==> src/rtl/rcv_timing_ctrl_pkg.sv <==
// Shared types and constants for the serial receive timing controller.
package rcv_pkg;

  typedef enum logic [2:0] {
    IDLE  = 3'd0,
    START = 3'd1,
    DATA  = 3'd2,
    STOP  = 3'd3,
    DONE  = 3'd4
  } rcv_state_t;

  // Shortest usable bit period; anything below is promoted to this.
  localparam int MIN_CPB = 2;

endpackage

==> src/rtl/rcv_timing_ctrl_if.sv <==
// Control/status bundle between the start-bit detector side and the timing controller.
interface rcv_timing_ctrl_if #(
  parameter int CNT_BITS = 10,
  parameter int DSZ      = 4
);

  logic                start_bit_detected;
  logic                serial_in;
  logic                abort;
  logic [CNT_BITS-1:0] clks_per_bit;
  logic [DSZ-1:0]      data_size;
  logic                busy;
  logic                shift_strobe;
  logic                load_buffer;
  logic                packet_done;
  logic                framing_error;

  // Upstream side: drives line, start pulse and frame configuration.
  modport master (
    output start_bit_detected, serial_in, abort, clks_per_bit, data_size,
    input  busy, shift_strobe, load_buffer, packet_done, framing_error
  );

  // Controller side.
  modport slave (
    input  start_bit_detected, serial_in, abort, clks_per_bit, data_size,
    output busy, shift_strobe, load_buffer, packet_done, framing_error
  );

endinterface

==> src/rtl/rcv_tick_counter.sv <==
// Bit-period pacing counter: counts up from 0 after a clear, ticks when the
// count equals limit, then restarts at 1 so ticks repeat every limit cycles.
module rcv_tick_counter #(
  parameter int CNT_BITS = 10
) (
  input  logic                clk,
  input  logic                n_rst,
  input  logic                clear,
  input  logic                enable,
  input  logic [CNT_BITS-1:0] limit,
  output logic [CNT_BITS-1:0] count,
  output logic                tick
);

  logic [CNT_BITS-1:0] count_reg;

  assign count = count_reg;
  assign tick  = enable && (count_reg == limit);

  // Rollover counter; a clear always wins so every state entry starts from 0.
  always_ff @(posedge clk or negedge n_rst) begin
    if (!n_rst) begin
      count_reg <= '0;
    end else if (clear) begin
      count_reg <= '0;
    end else if (enable) begin
      count_reg <= tick ? CNT_BITS'(1) : count_reg + CNT_BITS'(1);
    end
  end

endmodule

==> src/rtl/rcv_timing_ctrl.sv <==
// Receive sequencing controller: paces bit periods, checks start/stop bits,
// strobes each data bit and signals frame completion or framing error.
module rcv_timing_ctrl
  import rcv_pkg::*;
#(
  parameter int CNT_BITS = 10,
  parameter int MAX_DATA = 8
) (
  input logic              clk,
  input logic              n_rst,
  rcv_timing_ctrl_if.slave bus
);

  localparam int DSZ = $clog2(MAX_DATA + 1);
  localparam int BCW = $clog2(MAX_DATA) + 1;

  rcv_state_t          state_reg, state_next;
  logic [CNT_BITS-1:0] cpb_reg, cpb_in, limit, count;
  logic [DSZ-1:0]      dsz_reg, dsz_in;
  logic [BCW-1:0]      bit_cnt_reg;
  logic                fe_reg;
  logic                tick, accept, last_bit, cnt_clear, cnt_enable;

  // Normalise the requested frame shape before it is latched.
  assign cpb_in = (bus.clks_per_bit < CNT_BITS'(MIN_CPB)) ? CNT_BITS'(MIN_CPB) : bus.clks_per_bit;
  assign dsz_in = ((bus.data_size == '0) || (int'(bus.data_size) > MAX_DATA)) ?
                  DSZ'(MAX_DATA) : bus.data_size;

  assign accept     = (state_reg == IDLE) && bus.start_bit_detected && !bus.abort;
  assign last_bit   = (int'(bit_cnt_reg) == int'(dsz_reg) - 1);
  // Start bit is checked mid-period; data and stop bits one full period apart.
  assign limit      = (state_reg == START) ? (cpb_reg >> 1) : cpb_reg;
  assign cnt_enable = (state_reg != IDLE);
  assign cnt_clear  = (state_reg == IDLE) || (state_next != state_reg);

  rcv_tick_counter #(
    .CNT_BITS (CNT_BITS)
  ) u_tick (
    .clk    (clk),
    .n_rst  (n_rst),
    .clear  (cnt_clear),
    .enable (cnt_enable),
    .limit  (limit),
    .count  (count),
    .tick   (tick)
  );

  // Next-state logic; abort overrides every transition.
  always_comb begin
    state_next = state_reg;
    case (state_reg)
      IDLE:    if (bus.start_bit_detected) state_next = START;
      START:   if (tick) state_next = bus.serial_in ? IDLE : DATA;
      DATA:    if (tick && last_bit) state_next = STOP;
      STOP:    if (tick) state_next = bus.serial_in ? DONE : IDLE;
      DONE:    state_next = IDLE;
      default: state_next = IDLE;
    endcase
    if (bus.abort) state_next = IDLE;
  end

  // State register.
  always_ff @(posedge clk or negedge n_rst) begin
    if (!n_rst) state_reg <= IDLE;
    else        state_reg <= state_next;
  end

  // Frame configuration is captured once per accepted start.
  always_ff @(posedge clk or negedge n_rst) begin
    if (!n_rst) begin
      cpb_reg <= '0;
      dsz_reg <= '0;
    end else if (accept) begin
      cpb_reg <= cpb_in;
      dsz_reg <= dsz_in;
    end
  end

  // Data bit counter, restarted for every accepted frame.
  always_ff @(posedge clk or negedge n_rst) begin
    if (!n_rst) begin
      bit_cnt_reg <= '0;
    end else if (accept) begin
      bit_cnt_reg <= '0;
    end else if ((state_reg == DATA) && tick && !bus.abort) begin
      bit_cnt_reg <= bit_cnt_reg + BCW'(1);
    end
  end

  // Sticky framing error: set by a low stop bit, cleared by the next accepted start.
  always_ff @(posedge clk or negedge n_rst) begin
    if (!n_rst) begin
      fe_reg <= 1'b0;
    end else if (accept) begin
      fe_reg <= 1'b0;
    end else if ((state_reg == STOP) && tick && !bus.serial_in && !bus.abort) begin
      fe_reg <= 1'b1;
    end
  end

  // Outputs decoded from state and count; an abort cycle emits no strobe or load.
  assign bus.busy          = (state_reg != IDLE);
  assign bus.shift_strobe  = (state_reg == DATA) && (count == cpb_reg) && !bus.abort;
  assign bus.load_buffer   = (state_reg == DONE) && !bus.abort;
  assign bus.packet_done   = (state_reg == DONE) && !bus.abort;
  assign bus.framing_error = fe_reg;

endmodule

==> src/flat_wrapper.sv <==
// flat-port wrapper written by rule: the top's interface ports become plain ports
module rcv_timing_ctrl_flat import rcv_pkg::*;
#(
  parameter int CNT_BITS = 10,
  parameter int MAX_DATA = 8
)
  (clk, n_rst, bus_start_bit_detected, bus_serial_in, bus_abort, bus_clks_per_bit, bus_data_size, bus_busy, bus_shift_strobe, bus_load_buffer, bus_packet_done, bus_framing_error);
  rcv_timing_ctrl_if #(.CNT_BITS(CNT_BITS), .DSZ(($clog2(MAX_DATA + 1)))) bus_i ();
  input logic clk;
  input logic n_rst;
  input wire logic [$bits(bus_i.start_bit_detected)-1:0] bus_start_bit_detected;
  input wire logic [$bits(bus_i.serial_in)-1:0] bus_serial_in;
  input wire logic [$bits(bus_i.abort)-1:0] bus_abort;
  input wire logic [$bits(bus_i.clks_per_bit)-1:0] bus_clks_per_bit;
  input wire logic [$bits(bus_i.data_size)-1:0] bus_data_size;
  output wire logic [$bits(bus_i.busy)-1:0] bus_busy;
  output wire logic [$bits(bus_i.shift_strobe)-1:0] bus_shift_strobe;
  output wire logic [$bits(bus_i.load_buffer)-1:0] bus_load_buffer;
  output wire logic [$bits(bus_i.packet_done)-1:0] bus_packet_done;
  output wire logic [$bits(bus_i.framing_error)-1:0] bus_framing_error;
  assign bus_i.start_bit_detected = bus_start_bit_detected;
  assign bus_i.serial_in = bus_serial_in;
  assign bus_i.abort = bus_abort;
  assign bus_i.clks_per_bit = bus_clks_per_bit;
  assign bus_i.data_size = bus_data_size;
  assign bus_busy = bus_i.busy;
  assign bus_shift_strobe = bus_i.shift_strobe;
  assign bus_load_buffer = bus_i.load_buffer;
  assign bus_packet_done = bus_i.packet_done;
  assign bus_framing_error = bus_i.framing_error;
  rcv_timing_ctrl #(.CNT_BITS(CNT_BITS), .MAX_DATA(MAX_DATA)) u_core (.clk(clk), .n_rst(n_rst), .bus(bus_i));
endmodule
==> config.mk <==
export PLATFORM = ihp-sg13g2
export DESIGN_NAME = rcv_timing_ctrl_flat
export DESIGN_NICKNAME = d
export VERILOG_FILES = /design/src/rtl/rcv_timing_ctrl_pkg.sv /design/src/rtl/rcv_timing_ctrl_if.sv /design/src/rtl/rcv_tick_counter.sv /design/src/rtl/rcv_timing_ctrl.sv /design/src/flat_wrapper.sv
export SDC_FILE = /design/constraint.sdc
export NUM_CORES = 1
export LEC_CHECK = 0
export BUFFER_PORTS_ARGS = -buffer_cell sg13g2_buf_2
export CAP_MARGIN = 15
export CORE_UTILIZATION = 60
export CTS_BUF_LIST = sg13g2_buf_4 sg13g2_buf_8 sg13g2_buf_16
export CTS_CLUSTER_DIAMETER = 50
export DETAILED_ROUTE_END_ITERATION = 16
export PLACE_DENSITY_LB_ADDON = 0.08
export RECOVER_POWER = 100
export SETUP_SLACK_MARGIN = 0.4
export SLEW_MARGIN = 30
export SYNTH_ARGS = -nofsm -noshare
export SYNTH_HDL_FRONTEND = slang
export SYNTH_HIERARCHICAL = 1
export SYNTH_SLANG_ARGS = --single-unit
==> constraint.sdc <==
create_clock -name clk -period 6.1 [get_ports clk]
set_input_delay 0.61 -clock clk [delete_from_list [all_inputs] [get_ports clk]]
set_output_delay 0.61 -clock clk [all_outputs]
set_load 0.1 [all_outputs]
* Word-level counts from Yosys, hierarchy flattened *
Index checks and enable logic that the tools add are counted.

word-level totals
  bits in registers = 32
  output and inout port bits = 5

operators by class
  magnitude comparators = 2
  $add $sub $neg = 3
  equal/unequal tests = 8
  muxes and demuxes = 18
  reductions and logical operators = 22

operators by type and width
  kind                     count
  $mux W10                 5
  $eq A5 B32 Y1            1
  $eq A10 B10 Y1           2
  $mux W3                  6
  $logic_and A1 B1 Y1      12
  $mux W4                  3
  $pmux W3 S4              1
  $add A10 B1 Y10 const B  1
  $lt A10 B2 Y1 const B    1
  $eq A3 B2 Y1 const B     2
  $reduce_bool A2 Y1       3
  $sub A4 B1 Y5 const B    1
  $add A4 B1 Y4 const B    1
  $gt A4 B4 Y1 const B     1
  $logic_not A4 Y1         1
  $eq A3 B1 Y1 const B     1
  $eq A3 B3 Y1 const B     1
  $logic_not A3 Y1         1
  $ne A3 B3 Y1             1
  $reduce_bool A3 Y1       1
  $logic_not A1 Y1         2
  $logic_or A1 B1 Y1       2
  $mux W1                  2
  $mux W2                  1

* Depth between registers and ports, before layout *
Gate-level depths: netlist of run 1.

  depth after elaboration = 11
  mapped depth = 18
  mapped depth without buffers = 17

* Cells and area by module *
Netlist of run 1, hierarchy kept.

modules (own cells, without submodules)
  module            cells each  sequential area each (um^2)  times used  area each (um^2)
  rcv_timing_ctrl   141         1,077.8                      1           2,400.4
  rcv_tick_counter  66          489.9                        1           1,095.9

* Least setup slack after synthesis of run 1 *
No wires, ideal clock.

  path type = input port to output port
  start point = in bus_abort
  end point = out bus_packet_done
  path buffers = 1
  cell stages on the path = 2
  data arrival time = 2.468 ns
  path slack = 3.022 ns
  data required time = 5.490 ns
  cells stage by stage = nor4_1 > buf_1

on the way
  cells in the longest elaborated chain, start to end = 2

ends and longest elaborated chain
  what                 line                    source
  start: declaration   flat_wrapper.sv:13      input wire logic [$bits(bus_i.abort)-1:0] bus_abort;
  $logic_not A1 Y1     rcv_timing_ctrl.sv:105  assign bus.packet_done = (state_reg == DONE) && !bus.abort;
  $logic_and A1 B1 Y1  rcv_timing_ctrl.sv:105
  end: declaration     flat_wrapper.sv:19      output wire logic [$bits(bus_i.packet_done)-1:0] bus_packet_done;

Every way passes these cells.

* Worst setup path in the final report of run 1 *
  start point = reg u_core.state_reg[0]
  end point = reg u_core.u_tick.count_reg[9] (netlist: u_core/u_tick/count[9])

on the way
  cells in the longest elaborated chain, start to end = 11
  elaborated cells between the ends (all ways) = 21

ends and longest elaborated chain
  what                                                   line                    source
  start: declaration                                     rcv_timing_ctrl.sv:17   rcv_state_t state_reg, state_next;
  start signal: assignment                               rcv_timing_ctrl.sv:65   else state_reg <= state_next;
  $eq A3 B1 Y1 *                                         rcv_timing_ctrl.sv:32   assign limit = (state_reg == START) ? (cpb_reg >> 1) : cpb_reg;
  $mux W10 *                                             rcv_timing_ctrl.sv:32
  named net u_core.limit[8]                              rcv_timing_ctrl.sv:18   logic [CNT_BITS-1:0] cpb_reg, cpb_in, limit, count;
  $eq A10 B10 Y1 *                                       rcv_tick_counter.sv:18  assign tick = enable && (count_reg == limit);
  $logic_and A1 B1 Y1 *                                  rcv_tick_counter.sv:18
  named net u_core.tick                                  rcv_timing_ctrl.sv:22   logic tick, accept, last_bit, cnt_clear, cnt_enable;
  $logic_and A1 B1 Y1                                    rcv_timing_ctrl.sv:54   DATA: if (tick && last_bit) state_next = STOP;
  $mux W3                                                rcv_timing_ctrl.sv:54
  $pmux W3 S4 *                                          rcv_timing_ctrl.sv:51   case (state_reg)
  $mux W3 *                                              rcv_timing_ctrl.sv:59   if (bus.abort) state_next = IDLE;
  named net u_core.state_next[0]                         rcv_timing_ctrl.sv:17
  $ne A3 B3 Y1 *                                         rcv_timing_ctrl.sv:34   assign cnt_clear = (state_reg == IDLE) || (state_next != state_reg);
  $logic_or A1 B1 Y1 *                                   rcv_timing_ctrl.sv:34
  named net u_core.cnt_clear                             rcv_timing_ctrl.sv:22
  $mux W10 / $reduce_bool A2 Y1 (equally long branches)  --
  end signal: assignment                                 rcv_tick_counter.sv:27  count_reg <= tick ? CNT_BITS'(1) : count_reg + CNT_BITS'(1);
  end: declaration                                       rcv_tick_counter.sv:15  logic [CNT_BITS-1:0] count_reg;

The timed path passes the listed nets; every way through them passes the cells marked *. The select of a mux whose other input is x is not followed.
A chain may end at the register's enable or synchronous reset.

==> summary.log, run 1 <==
qor: route.detail_route.first_pass.iterations 4
qor: setup_path.cp-endpoint u_core/u_tick/count[9]
qor: hold_path.timing.hold.worst.class reg -> reg
qor: global_route.globalRoute.totalOverflow 0
qor: cts.max-clock-path-buffers 2
qor: floorplanning.n_tap_cell 0
qor: timing.layout_worst_path_cycle_share 0.530
qor: finish.final_cell_area 0.00382 sq mm
qor: route.number_of_routed_nets_with_antenna_violations 0
qor: route.wl_per_cell 24.3 um
qor: timing.final-hold-violation-count 0
qor: yosys.flip_flop_and_latch_count_after_synthesis 32
qor: place.cell_count_after_placement 235
qor: route.metal4RoutedLength 168 um
qor: floorplanning.die_w 111 um
qor: finish.area_growth_syn_to_layout 9.39%
qor: floorplanning.initial_utilization 0.642
qor: finish.final_layout_size_suffix_gt1_frac 0.111
qor: cts.cts.reportedPaths.clkPinSlew 0.04 ns
qor: setup_path.critical-path-max-stage-delay 0.43 ns
qor: global_route.grt_pass1_vias 1637
qor: finish.final_cell_count_no_fill 244
qor: timing.achievable-frequency 310 MHz
qor: cts.cts_hold_repair.buffers 0
qor: hold_path.holdPathStages 2
qor: floorplanning.num_rows 19
qor: global_route.antenna_found_initial 0
qor: setup_path.critPathLaunch u_core/state_reg[0]
qor: finish.most-common-layout-cells dfrbpq_1, xnor2_1, nor3_1
qor: setup_path.cp_data_arrival_time 3.30 ns
qor: setup_path.r2r_end u_core/u_tick/count[9]
qor: yosys.ys_dominant_reg_cell dfrbpq_1
qor: flow_run.maxCapViolCount 0
qor: floorplanning.ios 24
qor: yosys.ys_types 30
qor: global_route.grt_start_max_net_pins 9
qor: finish.fin_nets 265
qor: place.placement.io_buffers 23
qor: timing.post-route-min-period 3.23 ns
qor: cts.insertion_delay 0.22 ns
qor: floorplanning.core-area 0.00545 sq mm
qor: timing.worst_pin_slew 0.530 ns
qor: global_route.globalRouteTotalUtil 0.0720
qor: power_and_ir_drop.irDropWorstVdd 0.00147 V
qor: setup_path.end_kind flip-flop
qor: route.drt-metal2-wl 3210 um
qor: cts.cts.sink_count 32
qor: finish.final_common_cell dfrbpq_1
qor: setup_path.worst-endpoint-required 6.17 ns
qor: cts.cts-resized-gates 0
qor: route.total_vias_in_the_final_route 1585
qor: place.gp_congestion 0.505
qor: setup_path.regToRegStartpoint u_core/state_reg[0]
qor: timing.fanout_violations 0
qor: yosys.post_synth.cell_area_avg 16.9 sq um
qor: setup_path.reg2reg_slack 2.87 ns
qor: cts.numCtsBuffers 9
qor: power_and_ir_drop.power_leakage 121 nW
qor: yosys.syn-cell-area 0.00350 sq mm
qor: finish.final.fill_count 257
qor: status.outcome complete, no violations
qor: setup_path.slowest_stage nor3_1
qor: yosys.synthesis.nets 226
qor: setup_path.setup_cp_type reg -> reg
qor: yosys.ys.warnings.count 5
qor: setup_path.start_kind flip-flop
qor: floorplanning.die_area 0.0124 sq mm
qor: finish.multi_input_comb_area 0.00176 sq mm
qor: place.final_hpwl_dp 4780 um
qor: yosys.yosysSeqAreaShare 0.448
qor: route.first_iter_violations 114
qor: timing.setup_total_negative_slack 0 ns
qor: route.detailroute.wirelength.metal3 2560 um
qor: cts.ctsHtreeMaxLevel 3
qor: place.place_area 0.00373 sq mm
qor: cts.clock_tree_from_tritoncts done
qor: floorplanning.die_height 111 um
qor: finish.antennaDiodeCount 0
qor: cts.cts_setup_buffers 0
qor: timing.maxSlewViolCount 0
qor: timing.worst_hold_slack 0.317 ns
qor: power_and_ir_drop.power.density_cell_area 126 mW/mm^2
qor: finish.area.sequential 0.00157 sq mm
qor: setup_path.crit_path_cell_trace inv_1 > nor3_1 > buf_1 > mux2_1 > xnor2_1 > nand4_1 > or3_1 > inv_1 > nor2b_1 > nand4_1 > o21ai_1 > mux2_1 > nor2_1 > nor4_1 > nand3_1 > a221oi_1
qor: timing.final-setup-viol-count 0
qor: timing.grt_setup_unrepaired false
qor: setup_path.critical_path.max_fanout 7
qor: yosys.post_synth_inst_count 207
qor: global_route.grt_first_pass_wirelength 9810 um
qor: route.drt_wl_total 5940 um
qor: cts.clockRootBuffer buf_4
qor: setup_path.reg2regPathDepth 16
qor: timing.clock_skew 0.00588 ns
qor: timing.slew-limit-headroom 0.788
qor: route.detail_route.vias_per_cell 6.50
qor: route.drc 0
[power by group]
part | switching, W | total, W | internal (W)
clock network | 0.0000455 | 0.0000994 | 0.0000538
logic | 0.0000301 | 0.0000656 | 0.0000354
registers | 0.0000128 | 0.000317 | 0.000304
[Yosys cell counts (6+ instances only)]
cell       n  area share
dfrbpq_1  32        0.45
xnor2_1   30        0.12
nor3_1    20       0.052
mux2_1    18       0.093
inv_1     15       0.023
nand2_1   14       0.029
o21ai_1   11       0.029
nand4_1    8       0.025
nand3_1    6       0.016
nor2_1     6       0.012
nor2b_1    6       0.016
[cell families (layout without fill, tap and decap cells)]
group           Yosys count  in the layout  share of synthesized area
buf+inv                  22             59                     0.0410
xor+xnor                 33             33                      0.137
flops                    32             32                      0.448
mux                      18             18                     0.0934
simple gates             81             81                      0.220
compound gates           21             21                     0.0607
[per-layer routing]
| layer | up-vias | GRT usage | part of all wire |
|---|---|---|---|
| Metal1 | 814 | - | - |
| Metal2 | 726 | 0.189 | 0.54 |
| Metal3 | 45 | 0.107 | 0.43 |
| Metal4 | 0 | 0.00194 | 0.028 |
| Metal5 | - | 0 | 0 |
[worst max-delay path: cells and delay by family, from the launching register on]
| family | cells | cell delay, ns |
|---|---|---|
| AO/OA/AOI/OAI | 2 | 0.31 |
| XOR/XNOR | 1 | 0.09 |
| buffers and inverters | 3 | 0.45 |
| flip-flops | 1 | 0.24 |
| multiplexers | 2 | 0.39 |
| AND/OR/NAND/NOR | 8 | 1.61 |
[metrics by stage]
step | util | worst slack, ns | total power (W)
2_1_floorplan | - | 3.02 | 0.000366
3_3_place_gp | 0.685 | 3.26 | 0.000382
3_5_place_dp | 0.685 | 3.03 | 0.000386
4_1_cts | 0.709 | 3.01 | 0.000485
5_1_grt | 0.702 | 2.57 | 0.000503
6_report | 0.702 | 2.87 | 0.000482
[how the worst min path moves through the flow]
stage / start / end / slack [ns]
4_1_cts: u_core/dsz_reg[3] / u_core/dsz_reg[3] / 0.32
6_report: u_core/cpb_reg[0] / u_core/cpb_reg[0] / 0.32
3_5_place_dp: u_core/dsz_reg[3] / u_core/dsz_reg[3] / 0.31
5_1_grt: u_core/dsz_reg[3] / u_core/dsz_reg[3] / 0.35
3_3_place_gp: u_core/cpb_reg[0] / u_core/cpb_reg[0] / 0.30
2_1_floorplan: u_core/cpb_reg[0] / u_core/cpb_reg[0] / 0.28
[area by class of cell]
cell class / instances / area share
sequential: 32 / 0.410
multi-input combinational: 153 / 0.461
timing repair buffer: 34 / 0.0721
inverter: 16 / 0.0228
clock buffer: 9 / 0.0342
(Power assumes the default switching activity.)
==> inputs of run 2 (changes only) <==
- CORE_UTILIZATION: 60 -> 53
- clock period: 6.1 -> 2.69 ns (I/O delays scaled with it)
==> summary.log, run 2 (same netlist as run 1, synthesis figures left out) <==
qor: setup_path.cp_data_arrival_time 2.57 ns
qor: floorplanning.die_height 116 um
qor: finish.fin_nets 300
qor: global_route.antenna_found_initial 0
qor: finish.final.fill_count 339
qor: route.number_of_routed_nets_with_antenna_violations 0
qor: status.outcome complete, no violations
qor: finish.area_growth_syn_to_layout 20.0%
qor: timing.grt_setup_unrepaired true
qor: floorplanning.ios 24
qor: route.drt_wl_total 6730 um
qor: timing.clock_skew 0.00423 ns
qor: timing.slew-limit-headroom 0.830
qor: floorplanning.initial_utilization 0.546
qor: place.final_hpwl_dp 4750 um
qor: finish.final_layout_size_suffix_gt1_frac 0.158
qor: finish.final_common_cell buf_1
qor: finish.final_cell_count_no_fill 279
qor: setup_path.worst-endpoint-required 2.78 ns
qor: route.detail_route.vias_per_cell 6.25
qor: cts.cts.reportedPaths.clkPinSlew 0.04 ns
qor: timing.maxSlewViolCount 0
qor: place.placement.io_buffers 23
qor: cts.cts.sink_count 32
qor: cts.numCtsBuffers 9
qor: timing.post-route-min-period 2.47 ns
qor: setup_path.critical-path-max-stage-delay 0.22 ns
qor: cts.insertion_delay 0.22 ns
qor: global_route.grt_pass1_vias 1795
qor: setup_path.setup_cp_type reg -> reg
qor: cts.cts_hold_repair.buffers 0
qor: power_and_ir_drop.power.density_cell_area 268 mW/mm^2
qor: cts.ctsHtreeMaxLevel 3
qor: timing.worst_hold_slack 0.218 ns
qor: setup_path.slowest_stage mux2_2
qor: place.cell_count_after_placement 238
qor: timing.achievable-frequency 404 MHz
qor: setup_path.cpMostUsedCell buf_1
qor: power_and_ir_drop.irDropWorstVdd 0.00200 V
qor: setup_path.end_kind flip-flop
qor: floorplanning.die_w 116 um
qor: finish.most-common-layout-cells buf_1, dfrbpq_1, xnor2_1
qor: timing.final-setup-viol-count 0
qor: timing.final-hold-violation-count 0
qor: route.detail_route.first_pass.iterations 4
qor: route.wl_per_cell 24.1 um
qor: timing.worst_pin_slew 0.427 ns
qor: route.total_vias_in_the_final_route 1745
qor: floorplanning.core-area 0.00640 sq mm
qor: route.drc 0
qor: cts.max-clock-path-buffers 2
qor: floorplanning.die_area 0.0135 sq mm
qor: cts.clock_tree_from_tritoncts done
qor: timing.fanout_violations 0
qor: global_route.grt_start_max_net_pins 9
qor: timing.layout_worst_path_cycle_share 0.920
qor: flow_run.maxCapViolCount 0
qor: global_route.grt_first_pass_wirelength 10800 um
qor: floorplanning.num_rows 21
qor: place.gp_congestion 0.467
qor: hold_path.timing.hold.worst.class in -> async
qor: cts.clockRootBuffer buf_4
qor: global_route.globalRoute.totalOverflow 0
qor: route.first_iter_violations 115
qor: timing.setup_total_negative_slack 0 ns
qor: setup_path.critical_path.max_fanout 5
qor: global_route.globalRouteTotalUtil 0.0710
qor: floorplanning.n_tap_cell 0
qor: setup_path.start_kind flip-flop
qor: power_and_ir_drop.power_leakage 156 nW
qor: finish.antennaDiodeCount 0
==> run 2: changes by cell type in the layout (fill, tap and decap cells not counted), moves of 2 or more <==
| cell | before | now |
|---|---|---|
| buf_1 | 18 | 48 |
| nor2_1 | 6 | 4 |
| buf_8 | 0 | 2 |
| buf_2 | 16 | 18 |
| nor3_2 | 1 | 4 |
| nor3_1 | 21 | 18 |
| nor4_1 | 5 | 2 |
| nor2_2 | 1 | 3 |
| nor4_2 | 0 | 3 |
==> run 2: path summary, 6_finish.rpt <==
kind                                startpoint                       end  slack [ns]  depth (start not counted)
setup reg to reg           u_core/state_reg[0]    u_core/u_tick/count[4]        0.22                         28
min in group clk                 bus_serial_in       u_core/state_reg[2]        0.22                          3
hold reg to reg              u_core/cpb_reg[0]         u_core/cpb_reg[0]        0.32                          2
setup / recovery           u_core/state_reg[0]    u_core/u_tick/count[4]        0.22                         28
max in group asynchronous                n_rst    u_core/u_tick/count[6]        1.71                          4
hold / removal                           n_rst  u_core/bus.framing_error        0.22                          1
==> run 2: report_power, final <==
group / internal, W / switching, W
Combinational: 0.0000947 / 0.0000751
Clock: 0.000122 / 0.000111
Sequential: 0.000690 / 0.0000313
Total: 0.000907 / 0.000217
==> run 2: critical path: cells and delay by family, from the launching register on <==
| family | cells | cell delay [ns] |
|---|---|---|
| AOI/OAI and AO/OA | 2 | 0.18 |
| xor gates and xnor gates | 1 | 0.11 |
| buffers and inverters | 20 | 1.35 |
| DFF | 1 | 0.21 |
| muxes | 1 | 0.22 |
| and+or+nand+nor | 4 | 0.27 |
==> run 2: metrics by stage <==
stage	utilization	power, W	setup WS, ns	instance area (sq um)
4_1_cts	0.651	0.00112	0.385	4170
3_3_place_gp	0.592	0.000873	0.255	3790
6_report	0.656	0.00112	0.215	4200
3_5_place_dp	0.592	0.000879	0.129	3790
5_1_grt	0.656	0.00117	0.0613	4200
2_1_floorplan	-	0.000830	0.374	3520
==> run 2: layout make-up <==
class                   count  area [sq um]  share of cell area
multi-input cells         153          1830               0.436
flip-flops and latches     32          1570               0.374
inverters                  16          92.5              0.0220
clock buffers               9           131              0.0311
repair buffers             69           573               0.137
==> run 2: routing by layer <==
layer | track usage | wire (um)
Metal2 | 0.197 | 3940
Metal3 | 0.100 | 2580
Metal5 | 0 | 0
Metal4 | 0 | 207
==> run 2: repair_timing <==
| action | 4_1_cts | 5_1_grt |
|---|---|---|
| cloned | 0 | 0 |
| setup buffers | 29 | 3 |
| pin swaps | 12 | 9 |
| setup endpoints to repair | 9 | 10 |
| resized for setup | 5 | 12 |
==> inputs of run 3 (changes only) <==
- ABC_AREA: default -> 1
- CORE_UTILIZATION: 53 -> 54
==> summary.log, run 3 <==
qor: status.outcome complete, but fails checks
qor: status.failed_checks setup timing
qor: floorplanning.ios 24
qor: floorplanning.n_tap_cell 0
qor: setup_path.regToRegStartpoint u_core/state_reg[0]
qor: floorplanning.die_area 0.0143 sq mm
qor: hold_path.hold_path.startpoint bus_clks_per_bit[0]
qor: route.metal4RoutedLength 902 um
qor: route.drt-metal2-wl 4180 um
qor: finish.final_cell_area 0.00483 sq mm
qor: yosys.dominant_combinational_cell_family_by_area_after_synthesis simple AND/OR/NAND/NOR gates
qor: setup_path.reg2regPathDepth 26
qor: timing.slew-limit-headroom 0.834
qor: setup_path.reg2reg_slack -0.04 ns
qor: power_and_ir_drop.irDropWorstVdd 0.00278 V
qor: route.first_iter_violations 186
qor: power_and_ir_drop.power_leakage 154 nW
qor: global_route.gr-max-usage-layer Metal2
qor: global_route.antenna_found_initial 0
qor: global_route.groute.layer.metal3.usage 0.122
qor: power_and_ir_drop.power.density_cell_area 239 mW/mm^2
qor: yosys.synth_common_cells inv_1, nand2_1, nor2_1, dfrbpq_1, o21ai_1
qor: timing.final-hold-violation-count 0
qor: floorplanning.num_rows 22
qor: yosys.synth.top_cells.by_area dfrbpq_1, nand2_1, nor2_1, inv_1, o21ai_1
qor: setup_path.start_kind flip-flop
qor: cts.clock_tree_from_tritoncts done
qor: global_route.groute.layer.metal4.usage 0.0124
qor: timing.postLayoutSetupSlackWorst -0.0363 ns
qor: place.final_hpwl_dp 5460 um
qor: place.placement.io_buffers 23
qor: route.detail_route.first_pass.iterations 5
qor: yosys.syn-cell-area 0.00386 sq mm
qor: route.detail_route.vias_per_cell 5.93
qor: power_and_ir_drop.post-layout-total-power 0.00115 W
qor: cts.cts_hold_repair.buffers 0
qor: yosys.synth_xor_xnor_area_share 0.0338
qor: yosys.yosysSeqAreaShare 0.406
qor: flow_run.maxCapViolCount 0
qor: timing.maxSlewViolCount 0
qor: route.wl_per_cell 21.2 um
qor: yosys.ys.warnings.count 5
qor: hold_path.timing.hold.worst.class in -> reg
qor: setup_path.worst-endpoint-required 2.80 ns
qor: timing.layout_worst_path_cycle_share 1.01
qor: cts.max-clock-path-buffers 2
qor: route.number_of_routed_nets_with_antenna_violations 0
qor: place.place_area 0.00412 sq mm
qor: hold_path.holdPathStages 3
qor: cts.ctsHtreeMaxLevel 3
qor: yosys.post_synth.cell_area_avg 13.0 sq um
qor: route.drt_wl_total 8470 um
qor: yosys.synth.mux.area_fraction 0.00470
qor: finish.antennaDiodeCount 0
qor: cts.cts.sink_count 32
qor: yosys.synth_simple_gate_area_share 0.359
qor: floorplanning.core-area 0.00699 sq mm
qor: setup_path.cp_data_arrival_time 2.83 ns
qor: finish.fin_nets 414
qor: global_route.grt_start_max_net_pins 9
qor: setup_path.end_kind flip-flop
qor: global_route.globalRoute.totalOverflow 0
qor: floorplanning.die_w 120 um
qor: global_route.globalRouteTotalUtil 0.0821
qor: route.total_vias_in_the_final_route 2370
qor: floorplanning.initial_utilization 0.553
qor: yosys.flip_flop_and_latch_count_after_synthesis 32
qor: finish.area_growth_syn_to_layout 24.9%
qor: place.gp_congestion 0.527
qor: finish.final_layout_size_suffix_gt1_frac 0.213
qor: cts.clockRootBuffer buf_4
qor: floorplanning.die_height 120 um
qor: setup_path.r2r_end u_core/u_tick/count[9]
qor: timing.grt_setup_unrepaired true
qor: setup_path.critical_path.max_fanout 8
qor: hold_path.hold_end u_core/cpb_reg[0]
qor: global_route.global_route.usage.metal2 0.206
qor: yosys.ys_types 30
qor: route.detailroute.wirelength.metal3 3390 um
qor: yosys.synth_top_area_share 0.406
qor: yosys.post_synthesis_compound_gate_area_fraction 0.107
qor: cts.cts.reportedPaths.clkPinSlew 0.04 ns
qor: yosys.ys_dominant_reg_cell dfrbpq_1
qor: yosys.synth_top_area_cell dfrbpq_1
qor: timing.clock_skew 0.00751 ns
qor: cts.insertion_delay 0.22 ns
qor: timing.achievable-frequency 367 MHz
qor: yosys.synthesis.nets 316
qor: timing.final-setup-viol-count 3
qor: finish.most-common-layout-cells buf_1, inv_1, nand2_1
qor: yosys.post_synth_inst_count 297
qor: global_route.grt_pass1_vias 2218
qor: route.drc 0
qor: global_route.grt_first_pass_wirelength 13000 um
qor: timing.fanout_violations 0
qor: cts.numCtsBuffers 9
qor: finish.final_common_cell buf_1
qor: yosys.synth_most_common_cell inv_1
qor: setup_path.setup_cp_type reg -> reg
qor: timing.post-route-min-period 2.73 ns
qor: timing.worst_pin_slew 0.417 ns
[run 3: changes by cell type after synthesis, sizes merged, moves of 3 or more]
cell / delta
inv: +32
nor2: +32
nand2: +31
xnor2: -22
mux2: -17
nand3: +14
o21ai: +12
a21oi: +11
nand2b: +5
a22oi: +3
nor3: -3
[run 3: worst max-delay path: stages, from the launching register on]
cell      delay (ns)
dfrbpq_2        0.21
inv_4           0.03
nor3_2          0.15
buf_2           0.13
buf_8           0.08
nand2_1         0.05
o21ai_1         0.06
inv_1           0.06
nand2_1         0.06
and2_1          0.10
nand4_1         0.20
nor3_2          0.16
inv_2           0.07
nor2_2          0.07
nand2_2         0.06
nor2_2          0.05
nand3_1         0.10
nand2_2         0.06
nand3_1         0.09
nand3_1         0.10
nor2_2          0.07
inv_2           0.04
nand4_1         0.13
buf_2           0.14
nor3_2          0.16
nand3_1         0.09
nor2b_1         0.08
[run 3: per-stage QoR]
stage | instances | hold WS, ns | util | setup TNS (ns) | setup WS (ns)
global placement | 325 | 0.291 | 0.590 | 0 | 0.141
global route | 400 | 0.207 | 0.691 | -1.02 | -0.179
CTS | 388 | 0.212 | 0.668 | 0 | 0.335
finish | 400 | 0.221 | 0.691 | -0.0768 | -0.0363
floorplan | 297 | 0.270 | - | 0 | 0.406
detailed placement | 325 | 0.293 | 0.590 | 0 | 0.0481
[run 3: how the worst max path moves through the flow]
| stage | start | to | cells after the start |
|---|---|---|---|
| 6_report | u_core/state_reg[0] | u_core/u_tick/count[9] | 26 |
| 5_1_grt | u_core/state_reg[0] | u_core/u_tick/count[9] | 26 |
| 4_1_cts | u_core/state_reg[0] | u_core/u_tick/count[9] | 26 |
| 3_5_place_dp | u_core/state_reg[0] | u_core/u_tick/count[7] | 21 |
| 3_3_place_gp | u_core/state_reg[0] | u_core/u_tick/count[9] | 21 |
| 2_1_floorplan | u_core/state_reg[0] | u_core/u_tick/count[9] | 22 |
[run 3: logic make-up (layout without fill, tap and decap cells)]
family | count (synthesis) | in the layout
muxes | 1 | 1
and+or+nand+nor | 156 | 156
AOI/OAI and AO/OA | 44 | 44
DFF | 32 | 32
xor gates and xnor gates | 9 | 9
buffers and inverters | 55 | 158
[run 3: area by class of cell]
type                    instances  area, sq um
clock buffers                   9          131
clock inverters                 7         38.1
fillers                       373         2160
inverters                      48          276
multi-input cells             210         2060
flip-flops and latches         32         1570
repair buffers                 94          751
[run 3: where the power goes]
part,internal (W),switching (W)
Sequential,0.000684,0.0000187
Clock,0.000130,0.000117
Combinational,0.0000827,0.000120
[run 3: what timing repair did]
action,4_1_cts,5_1_grt
cloned,0,0
endpoints found under the hold margin,0,0
resized for setup,11,16
setup endpoints to repair,9,11
setup buffers,47,12
pin swaps,11,15
[run 3: per-layer routing]
metal   part of all wire  vias to the layer above
Metal1                 -                     1200
Metal2              0.49                     1028
Metal3              0.40                      136
Metal4              0.11                        6
Metal5           0.00035                        -
